<file path="src/rtl/sub_serial.sv">
// sub_serial: digit-serial subtractor computing inA - inB over WIDTH/DIGIT clocks with zero/borrow/overflow status
module sub_serial #(
  parameter int WIDTH = 32,
  parameter int DIGIT = 1
) (
  input  logic             clk,
  input  logic             rst,
  input  logic             start,
  input  logic [WIDTH-1:0] inA,
  input  logic [WIDTH-1:0] inB,
  output logic             busy,
  output logic             done,
  output logic [WIDTH-1:0] subout,
  output logic             flag,
  output logic             borrow,
  output logic             ovf
);
  localparam int N  = WIDTH / DIGIT;
  localparam int CW = $clog2(N + 1);
  typedef enum logic [1:0] {IDLE, RUN, DONE} state_t;
  state_t           state_q, state_d;
  logic [WIDTH-1:0] a_q, a_d, b_q, b_d, res_q, res_d, sub_q, sub_d, res_nx;
  logic [CW-1:0]    cnt_q, cnt_d;
  logic             carry_q, carry_d, ma_q, ma_d, mb_q, mb_d;
  logic             flag_q, flag_d, borrow_q, borrow_d, ovf_q, ovf_d;
  logic [DIGIT:0]   dsum;
  logic             accept, run, last;
  // result digits enter from the MSB end so the word is assembled after N shifts
  if (DIGIT == WIDTH) begin : g_full
    assign res_nx = dsum[DIGIT-1:0];
  end else begin : g_part
    assign res_nx = {dsum[DIGIT-1:0], res_q[WIDTH-1:DIGIT]};
  end
  // digit adder, control decode and next-state for every register
  always_comb begin
    dsum     = {1'b0, a_q[DIGIT-1:0]} + {1'b0, ~b_q[DIGIT-1:0]} + (DIGIT+1)'(carry_q);
    accept   = start && state_q != RUN;
    run      = state_q == RUN;
    last     = run && cnt_q == CW'(N - 1);
    state_d  = accept ? RUN : run ? (last ? DONE : RUN) : IDLE;
    a_d      = accept ? inA : run ? a_q >> DIGIT : a_q;
    b_d      = accept ? inB : run ? b_q >> DIGIT : b_q;
    ma_d     = accept ? inA[WIDTH-1] : ma_q;
    mb_d     = accept ? inB[WIDTH-1] : mb_q;
    carry_d  = accept ? 1'b1 : run ? dsum[DIGIT] : carry_q;
    cnt_d    = accept ? '0 : run ? cnt_q + CW'(1) : cnt_q;
    res_d    = run ? res_nx : res_q;
    sub_d    = last ? res_nx : sub_q;
    flag_d   = last ? res_nx == '0 : flag_q;
    borrow_d = last ? ~dsum[DIGIT] : borrow_q;
    ovf_d    = last ? (ma_q != mb_q) && (res_nx[WIDTH-1] != ma_q) : ovf_q;
  end
  // state and datapath registers, cleared asynchronously
  always_ff @(posedge clk or posedge rst) begin
    if (rst) begin
      state_q  <= IDLE;
      a_q      <= '0;
      b_q      <= '0;
      res_q    <= '0;
      sub_q    <= '0;
      cnt_q    <= '0;
      carry_q  <= 1'b0;
      ma_q     <= 1'b0;
      mb_q     <= 1'b0;
      flag_q   <= 1'b0;
      borrow_q <= 1'b0;
      ovf_q    <= 1'b0;
    end else begin
      state_q  <= state_d;
      a_q      <= a_d;
      b_q      <= b_d;
      res_q    <= res_d;
      sub_q    <= sub_d;
      cnt_q    <= cnt_d;
      carry_q  <= carry_d;
      ma_q     <= ma_d;
      mb_q     <= mb_d;
      flag_q   <= flag_d;
      borrow_q <= borrow_d;
      ovf_q    <= ovf_d;
    end
  end
  assign busy   = state_q == RUN;
  assign done   = state_q == DONE;
  assign subout = sub_q;
  assign flag   = flag_q;
  assign borrow = borrow_q;
  assign ovf    = ovf_q;
endmodule

</file>
<file path="config.mk">
export PLATFORM = asap7
export DESIGN_NAME = sub_serial
export DESIGN_NICKNAME = d
export VERILOG_FILES = /design/src/rtl/sub_serial.sv
export SDC_FILE = /design/constraint.sdc
export NUM_CORES = 1
export LEC_CHECK = 0
export BUFFER_PORTS_ARGS = -buffer_cell BUFx2_ASAP7_75t_R
export CAP_MARGIN = 20
export CORE_MARGIN = 1.5
export CORE_UTILIZATION = 50
export CORNER = BC
export DETAILED_ROUTE_END_ITERATION = 12
export GPL_TIMING_DRIVEN = 0
export PLACE_DENSITY = 0.72
export SYNTH_ARGS = -nofsm -noshare
export SYNTH_HDL_FRONTEND = slang
export SYNTH_SLANG_ARGS = --single-unit
</file>
<file path="constraint.sdc">
# times in ps, capacitances in fF
create_clock -name clk -period 533 [get_ports clk]
set_input_delay 26.65 -clock clk [delete_from_list [all_inputs] [get_ports clk]]
set_output_delay 26.65 -clock clk [all_outputs]
set_load 1 [all_outputs]
</file>
==> results of run 1 <==
## kinds of logic (layout without fill, tap and decap cells)
kind of cell / count (synthesis) / in the layout
buffers and inverters: 94 / 302
DFF: 141 / 141
and+or+nand+nor: 158 / 158
xor gates and xnor gates: 1 / 1
adders and majority gates: 1 / 1
other: 1 / 141
AOI/OAI and AO/OA: 205 / 205
## flip-flops by register name, indices dropped and copies added, names as in the netlist
register	flops
a_q	32
b_q	32
borrow	1
carry_q	1
cnt_q	6
flag	1
ma_q	1
mb_q	1
ovf	1
res_q	31
state_q	2
subout	32
## path summary, 6_finish.rpt
kind | start | end | slack [ps] | depth (start not counted)
max | a_q[0] | flag | 269 | 6
min | inB[11] | b_q[11] | 2 | 5
max reg2reg | a_q[0] | flag | 269 | 6
min reg2reg | a_q[11] | a_q[10] | 35 | 1
max in group asynchronous | rst | cnt_q[1] | 406 | 7
min in group asynchronous | rst | res_q[26] | 13 | 5
## through the flow
stage	total power [mW]	cell area, µm²	worst slack [ps]	utilization [%]	hold WS (ps)
detailed placement	1.67	115	274	60.0	38.2
floorplan	1.52	104	243	-	31.5
CTS	2.08	125	270	65.3	0.595
finish	2.07	126	269	65.4	2.27
global route	2.15	126	261	65.4	0.270
global placement	1.66	114	164	59.6	37.9
## cell usage after synthesis
cell,count,share of area (%)
AND2x2,35,3.1
AND3x1,36,3.2
AND4x1,5,0.52
AND5x1,4,0.48
AO21x1,6,0.54
AOI21x1,125,15
BUFx2,38,2.8
BUFx3,1,0.089
BUFx6f,8,1.2
DFFASRHQNx1,141,55
FAx1,1,0.21
INVx1,46,2.1
INVx5,1,0.10
NAND2x1,67,6.0
NOR2x1,2,0.18
NOR3x1,1,0.16
OA211x2,64,7.6
OA21x2,5,0.52
OAI21x1,4,0.48
OAI22x1,1,0.15
OR2x2,3,0.27
OR3x1,3,0.27
OR4x1,1,0.10
OR5x1,1,0.12
TIEHIx1,1,0.045
XNOR2x2,1,0.16
## cell type report
| type | count | area, µm² |
|---|---|---|
| Timing Repair Buffer | 176 | 13.3 |
| Clock buffer | 19 | 3.83 |
| Tap cell | 102 | 2.97 |
| Buffer | 47 | 4.02 |
| Inverter | 47 | 2.14 |
| Tie cell | 141 | 6.17 |
| Sequential cell | 141 | 53.5 |
| Clock inverter | 13 | 1.44 |
| Fill cell | 1004 | 66.3 |
| Multi-Input combinational cell | 365 | 38.2 |
## tightest hold or removal path: stages
cell     delay [ps]
BUFx2            10
BUFx2            12
NAND2x1           6
OA211x2          17
AOI21x1           6
## routing by layer
layer	wire length, µm	GRT usage [%]	share of wire [%]	vias up
M5	76	2.76	4.0	0
M2	699	18.7	37	3884
M3	971	16.6	51	389
M7	0	0	0	-
M6	0	0	0	0
M4	161	2.53	8.4	74
M1	-	-	-	2584
## power by group
group / internal [mW] / switching, mW / total (mW) / leakage, nW
clock: 0.219 / 0.179 / 0.397 / 4.62
combinational: 0.400 / 0.393 / 0.792 / 40.7
sequential: 0.705 / 0.178 / 0.883 / 16.8
==> reports/qor.csv, run 1 <==
metric,value,unit
Slew HR,61.8,%
Mapped Cells,601,
critical path startpoint category,flip-flop,
CP peak stage delay,90,ps
die area,289,µm²
Max clock buf depth,2,
setup TNS,0,ps
crit path cell chain,INVx1 > FAx1 > AND4x1 > AND5x1 > AND4x1 > AO21x1,
first-pass GRT wire length,3150,µm
crit path time final,264,ps
Post-Route Skew,3.92,ps
"commonest cells after routing, fill and taps aside","212 x BUFx2, 141 x DFFASRHQNx1, 141 x TIEHIx1, 125 x AOI21x1, 67 x NAND2x1",
DR pass1 iterations,4,
status,completed,
Die Wd,17.0,µm
"Seq/Total Area, Yosys",54.6,%
worst path required time,579,ps
CTS tree,done,
row count,51,
cell family with the largest share of critical-path delay,adder cells,
DP Wirelength,1380,µm
Worst Hold Class,in2reg,
Synthesis Warnings,1,
fin cells,1051,
clk sink count,141,
Setup crit end kind,flip-flop,
Post-CTS Setup Bufs,0,
via count,6931,
placed cell count,947,
Pleak,62.1,nW
slew at the pin with the worst max-slew slack,122,ps
Fmax,3790,MHz
most frequent CP cell,AND4x1,
Starting Density,51.0,%
Routed Antenna Nets,0,
wire per inst,1.82,µm
crit path buf inv count,1,
Synth Cell Area,97.8,µm²
largest net degree at the start of global routing,59,
GRT Total Usage,8.27,%
post-CTS sizing,0,
clock root cell,BUFx4,
Die Y,17.0,µm
WL final,1910,µm
"commonest non-fill, non-tap cell in the layout",BUFx2,
gp weighted congestion,0.532,
share of cells above drive strength 1,38.5,%
critical-path maximum fanout,5,
power per cell area,16500,mW/mm²
final worst-path cycle share,49.5,%
ANT cells,0,
slowest library cell on the worst path,FAx1,
"Setup violations, final",0,
H-tree depth,4,
clock-pin slew on the worst setup and hold paths,13,ps
Clock Latency Late Sink,62,ps
adder-cell area share of the yosys netlist,0.209,%
max-slew violations,0,
drt first-iter violations,115,
# nets final,1004,
RSZ-0062 raised after global routing,false,
XOR/XNOR share of the synthesized area,0.164,%
main combinational cell family by area after synthesis,compound AO/OA/AOI/OAI gates,
max_cap viols,0,
Cell variety after synth,26,
Worst Setup Path Type,reg2reg,
Fin. Hold Viols,0,
Residual DRC,0,
Congestion Overflow GR,0,
peak supply drop,4.48,mV
area of the core,192,µm²
Port-buffer cells,102,
Avg Inst Size Synth,0.163,µm²
Compound-Gate Fraction of Synth Area,24.2,%
post-synthesis simple-gate area fraction,14.4,%
Synth-to-Final Area Change,28.3,%
critical path data arrival time,309,ps
io pins,104,
cts-stage hold buffer count,68,
number of global-route vias before repair,6610,
cts bufs inserted,17,
Synth Register Bits,141,
vias per cell,6.59,
Note: power is estimated with default switching activity, not from simulation.
==> inputs of run 2 (changes only) <==
--- a/config.mk
+++ b/config.mk
@@ -5,6 +5,7 @@
 export SDC_FILE = /design/constraint.sdc
 export NUM_CORES = 1
 export LEC_CHECK = 0
+export ABC_AREA = 1
 export BUFFER_PORTS_ARGS = -buffer_cell BUFx2_ASAP7_75t_R
 export CAP_MARGIN = 20
 export CORE_MARGIN = 1.5
@@ -12,7 +13,7 @@
 export CORNER = BC
 export DETAILED_ROUTE_END_ITERATION = 12
 export GPL_TIMING_DRIVEN = 0
-export PLACE_DENSITY = 0.72
+export PLACE_DENSITY = 0.75
 export SYNTH_ARGS = -nofsm -noshare
 export SYNTH_HDL_FRONTEND = slang
 export SYNTH_SLANG_ARGS = --single-unit
==> constraint.sdc (replaced) <==
# times in ps, capacitances in fF
create_clock -name clk -period 240 [get_ports clk]
set_input_delay 12 -clock clk [delete_from_list [all_inputs] [get_ports clk]]
set_output_delay 12 -clock clk [all_outputs]
set_load 1 [all_outputs]
==> run 2 against run 1 <==
Against the previous run:
- maximum frequency increased by 14%
- count of clock-buffer cells in the layout increased by 2
- synthesized cell count increased by 14%
- clock power increased by 130%
- setup slack got worse by 260 ps
- global-route usage increased by 0.93 points
- first-iteration DRC count increased to 2.9 times the previous value
- critical endpoint is now subout[31]
==> reports/qor.csv, run 2 <==
metric,value,unit,change
Post-synth top cells,"143 x INVx1, 141 x DFFASRHQNx1, 62 x AND3x1, 62 x AO221x1, 59 x NAND2x2",,"was 141 x DFFASRHQNx1, 125 x AOI21x1, 67 x NAND2x1"
Synth-to-Final Area Change,39.0,%,was 28.3%
io pins,104,,unchanged
XOR/XNOR share of the synthesized area,0,%,was 0.164%
Die Wd,17.5,µm,was 17.0 µm
gp weighted congestion,0.566,,was 0.532
Compound-Gate Fraction of Synth Area,12.9,%,was 24.2%
Residual DRC,0,,unchanged
Tot Pwr,4.78,mW,was 2.07 mW
H-tree depth,4,,unchanged
Port-buffer cells,103,,was 102
post-synthesis simple-gate area fraction,26.3,%,was 14.4%
NetSw,1.83,mW,was 750 µW
# nets final,1271,,was 1004
power per cell area,32700,mW/mm²,was 16500 mW/mm²
Synth area leader,DFFASRHQNx1,,unchanged
via count,8331,,was 6931
die area,306,µm²,was 289 µm²
Fmax,4330,MHz,was 3790 MHz
"Setup violations, final",0,,unchanged
Post-CTS Setup Bufs,0,,unchanged
area of the core,207,µm²,was 192 µm²
placed cell count,1038,,was 947
Fin. Hold Viols,0,,unchanged
WL final,2390,µm,was 1910 µm
Cell variety after synth,26,,unchanged
critical-path maximum fanout,10,,was 5
slowest library cell on the worst path,DFFASRHQNx1,,was FAx1
row count,53,,was 51
ANT cells,0,,unchanged
Slew HR,63.4,%,was 61.8%
worst path required time,286,ps,was 579 ps
peak supply drop,9.34,mV,was 4.48 mV
"Seq/Total Area, Yosys",50.8,%,was 54.6%
adder-cell area share of the yosys netlist,0.194,%,was 0.209%
CP peak stage delay,41,ps,was 90 ps
"commonest non-fill, non-tap cell in the layout",BUFx2,,unchanged
Switching Share,38.3,%,was 36.2%
clk sink count,141,,unchanged
GRT Total Usage,9.20,%,was 8.27%
combinational share of power,48.4,%,was 38.2%
asr flop ratio synth,100,%,unchanged
synth top area cells,"DFFASRHQNx1 51%, AO221x1 8.6%, NAND2x2 8.2%",,"was DFFASRHQNx1 55%, AOI21x1 15%, OA211x2 7.6%"
"Design Area, Final",146,µm²,was 126 µm²
Starting Density,50.8,%,was 51.0%
Routed Antenna Nets,0,,unchanged
number of fill cells in the layout,950,,was 1004
Synth Flop Type,DFFASRHQNx1,,unchanged
fin cells,1322,,was 1051
sequential power share,32.6,%,was 42.6%
first-pass GRT wire length,3680,µm,was 3150 µm
DP Worst Slack,16.3,ps,was 274 ps
vias per cell,6.30,,was 6.59
CTS tree,done,,unchanged
number of global-route vias before repair,7673,,was 6610
worst setup margin,9.31,ps,was 269 ps
status,completed,,unchanged
cell family with the largest share of critical-path delay,simple AND/OR/NAND/NOR gates,,was adder cells
Min Hold Slack,2.49,ps,was 2.27 ps
Synthesis Warnings,1,,unchanged
Congestion Overflow GR,0,,unchanged
Worst Setup Path Type,reg2reg,,unchanged
clock root cell,BUFx4,,unchanged
Post-DP Area,123,µm²,was 115 µm²
final worst-path cycle share,96.1,%,was 49.5%
Avg Inst Size Synth,0.153,µm²,was 0.163 µm²
post-synth top area share,50.8,%,was 54.6%
Mapped Cells,687,,was 601
max-slew violations,0,,unchanged
"commonest cells after routing, fill and taps aside","393 x BUFx2, 142 x INVx1, 141 x DFFASRHQNx1, 141 x TIEHIx1",,"was 212 x BUFx2, 141 x DFFASRHQNx1, 141 x TIEHIx1, 125 x AOI21x1, 67 x NAND2x1"
drt first-iter violations,328,,was 115
Synth Register Bits,141,,unchanged
Post-Route Skew,4.31,ps,was 3.92 ps
Clk pwr share,18.9,%,was 19.2%
critical path data arrival time,277,ps,was 309 ps
clock-pin slew on the worst setup and hold paths,12,ps,was 13 ps
largest net degree at the start of global routing,61,,was 59
footprint of the multi-input gates,41.4,µm²,was 38.2 µm²
wire per inst,1.80,µm,was 1.82 µm
main combinational cell family by area after synthesis,simple AND/OR/NAND/NOR gates,,was compound AO/OA/AOI/OAI gates
crit path cell chain,BUFx4f > INVx2 > NOR2x2 > INVx3 > NOR3x2 > NAND2x2 > BUFx12f > NAND2x2 > NAND2x2,,was INVx1 > FAx1 > AND4x1 > AND5x1 > AND4x1 > AO21x1
Setup crit end kind,flip-flop,,unchanged
fin util,70.6,%,was 65.4%
crit path time final,231,ps,was 264 ps
critical path startpoint category,flip-flop,,unchanged
Max clock buf depth,2,,unchanged
Synth Cell Area,105,µm²,was 97.8 µm²
most frequent CP cell,NAND2x2,,was AND4x1
register area,53.5,µm²,unchanged
slew at the pin with the worst max-slew slack,117,ps,was 122 ps
internal power,2.95,mW,was 1.32 mW
most frequent cell after synthesis,INVx1,,was DFFASRHQNx1
setup TNS,0,ps,unchanged
Pleak,72.3,nW,was 62.1 nW
Clock Latency Late Sink,62,ps,about the same
share of cells above drive strength 1,41.3,%,was 38.5%
Die Y,17.5,µm,was 17.0 µm
cts bufs inserted,17,,unchanged
DR pass1 iterations,4,,unchanged
Worst Hold Class,in2reg,,unchanged
DP Wirelength,1370,µm,was 1380 µm
crit path buf inv count,4,,was 1
max_cap viols,0,,unchanged
RSZ-0062 raised after global routing,false,,unchanged
run 2: path summary, 6_finish.rpt:
| check | depth (start not counted) | slack, ps | start | endpoint |
|---|---|---|---|---|
| worst max-delay path | 9 | 9 | state_q[1] | subout[31] |
| worst min-delay path | 5 | 2 | inB[13] | b_q[13] |
| worst max register to register | 9 | 9 | state_q[1] | subout[31] |
| worst min register to register | 1 | 39 | cnt_q[4] | cnt_q[4] |
| max in group asynchronous | 6 | 188 | rst | subout[20] |
| min in group asynchronous | 6 | 4 | rst | res_q[1] |
run 2: kinds of logic (layout without fill, tap and decap cells):
| family | Yosys count | in the layout |
|---|---|---|
| AOI/OAI and AO/OA | 109 | 109 |
| DFF | 141 | 141 |
| and+or+nand+nor | 245 | 245 |
| buffers and inverters | 190 | 579 |
| other | 1 | 141 |
| adders and majority gates | 1 | 1 |
run 2: cell type report:
class,count,share of cell area [%]
timing repair buffer,358,18.2
inverter,146,4.43
tie,141,4.22
multi-input combinational,355,28.3
buffer,43,2.60
sequential,141,36.6
clock inverter,11,0.658
clock buffer,21,2.90
tap,106,2.11
run 2: repair_timing:
action | 4_1_cts | 5_1_grt
gates resized for setup | 1 | 0
hold buffers | 215 | 38
endpoints found under the setup margin | 1 | 1
endpoints found under the hold margin | 96 | 38
run 2: power by group through the flow:
stage / Clock [mW] / Combinational, mW / Sequential (mW)
2_1_floorplan: 0 / 1.67 / 1.55
3_3_place_gp: 0 / 1.93 / 1.57
3_5_place_dp: 0 / 1.95 / 1.57
4_1_cts: 0.908 / 2.26 / 1.56
5_1_grt: 0.938 / 2.41 / 1.58
6_report: 0.906 / 2.32 / 1.56
run 2: metal layers:
layer,wire (µm),GRT usage (%)
M7,0,0
M5,94,2.65
M3,1240,19.1
M2,768,20.2
M6,2,0
M4,286,3.07
run 2: worst register-to-register path, delay by kind of cell, from the launching register on:
kind	cells	stage delay [ps]
buffers and inverters	4	74
DFF	1	41
and+or+nand+nor	5	100
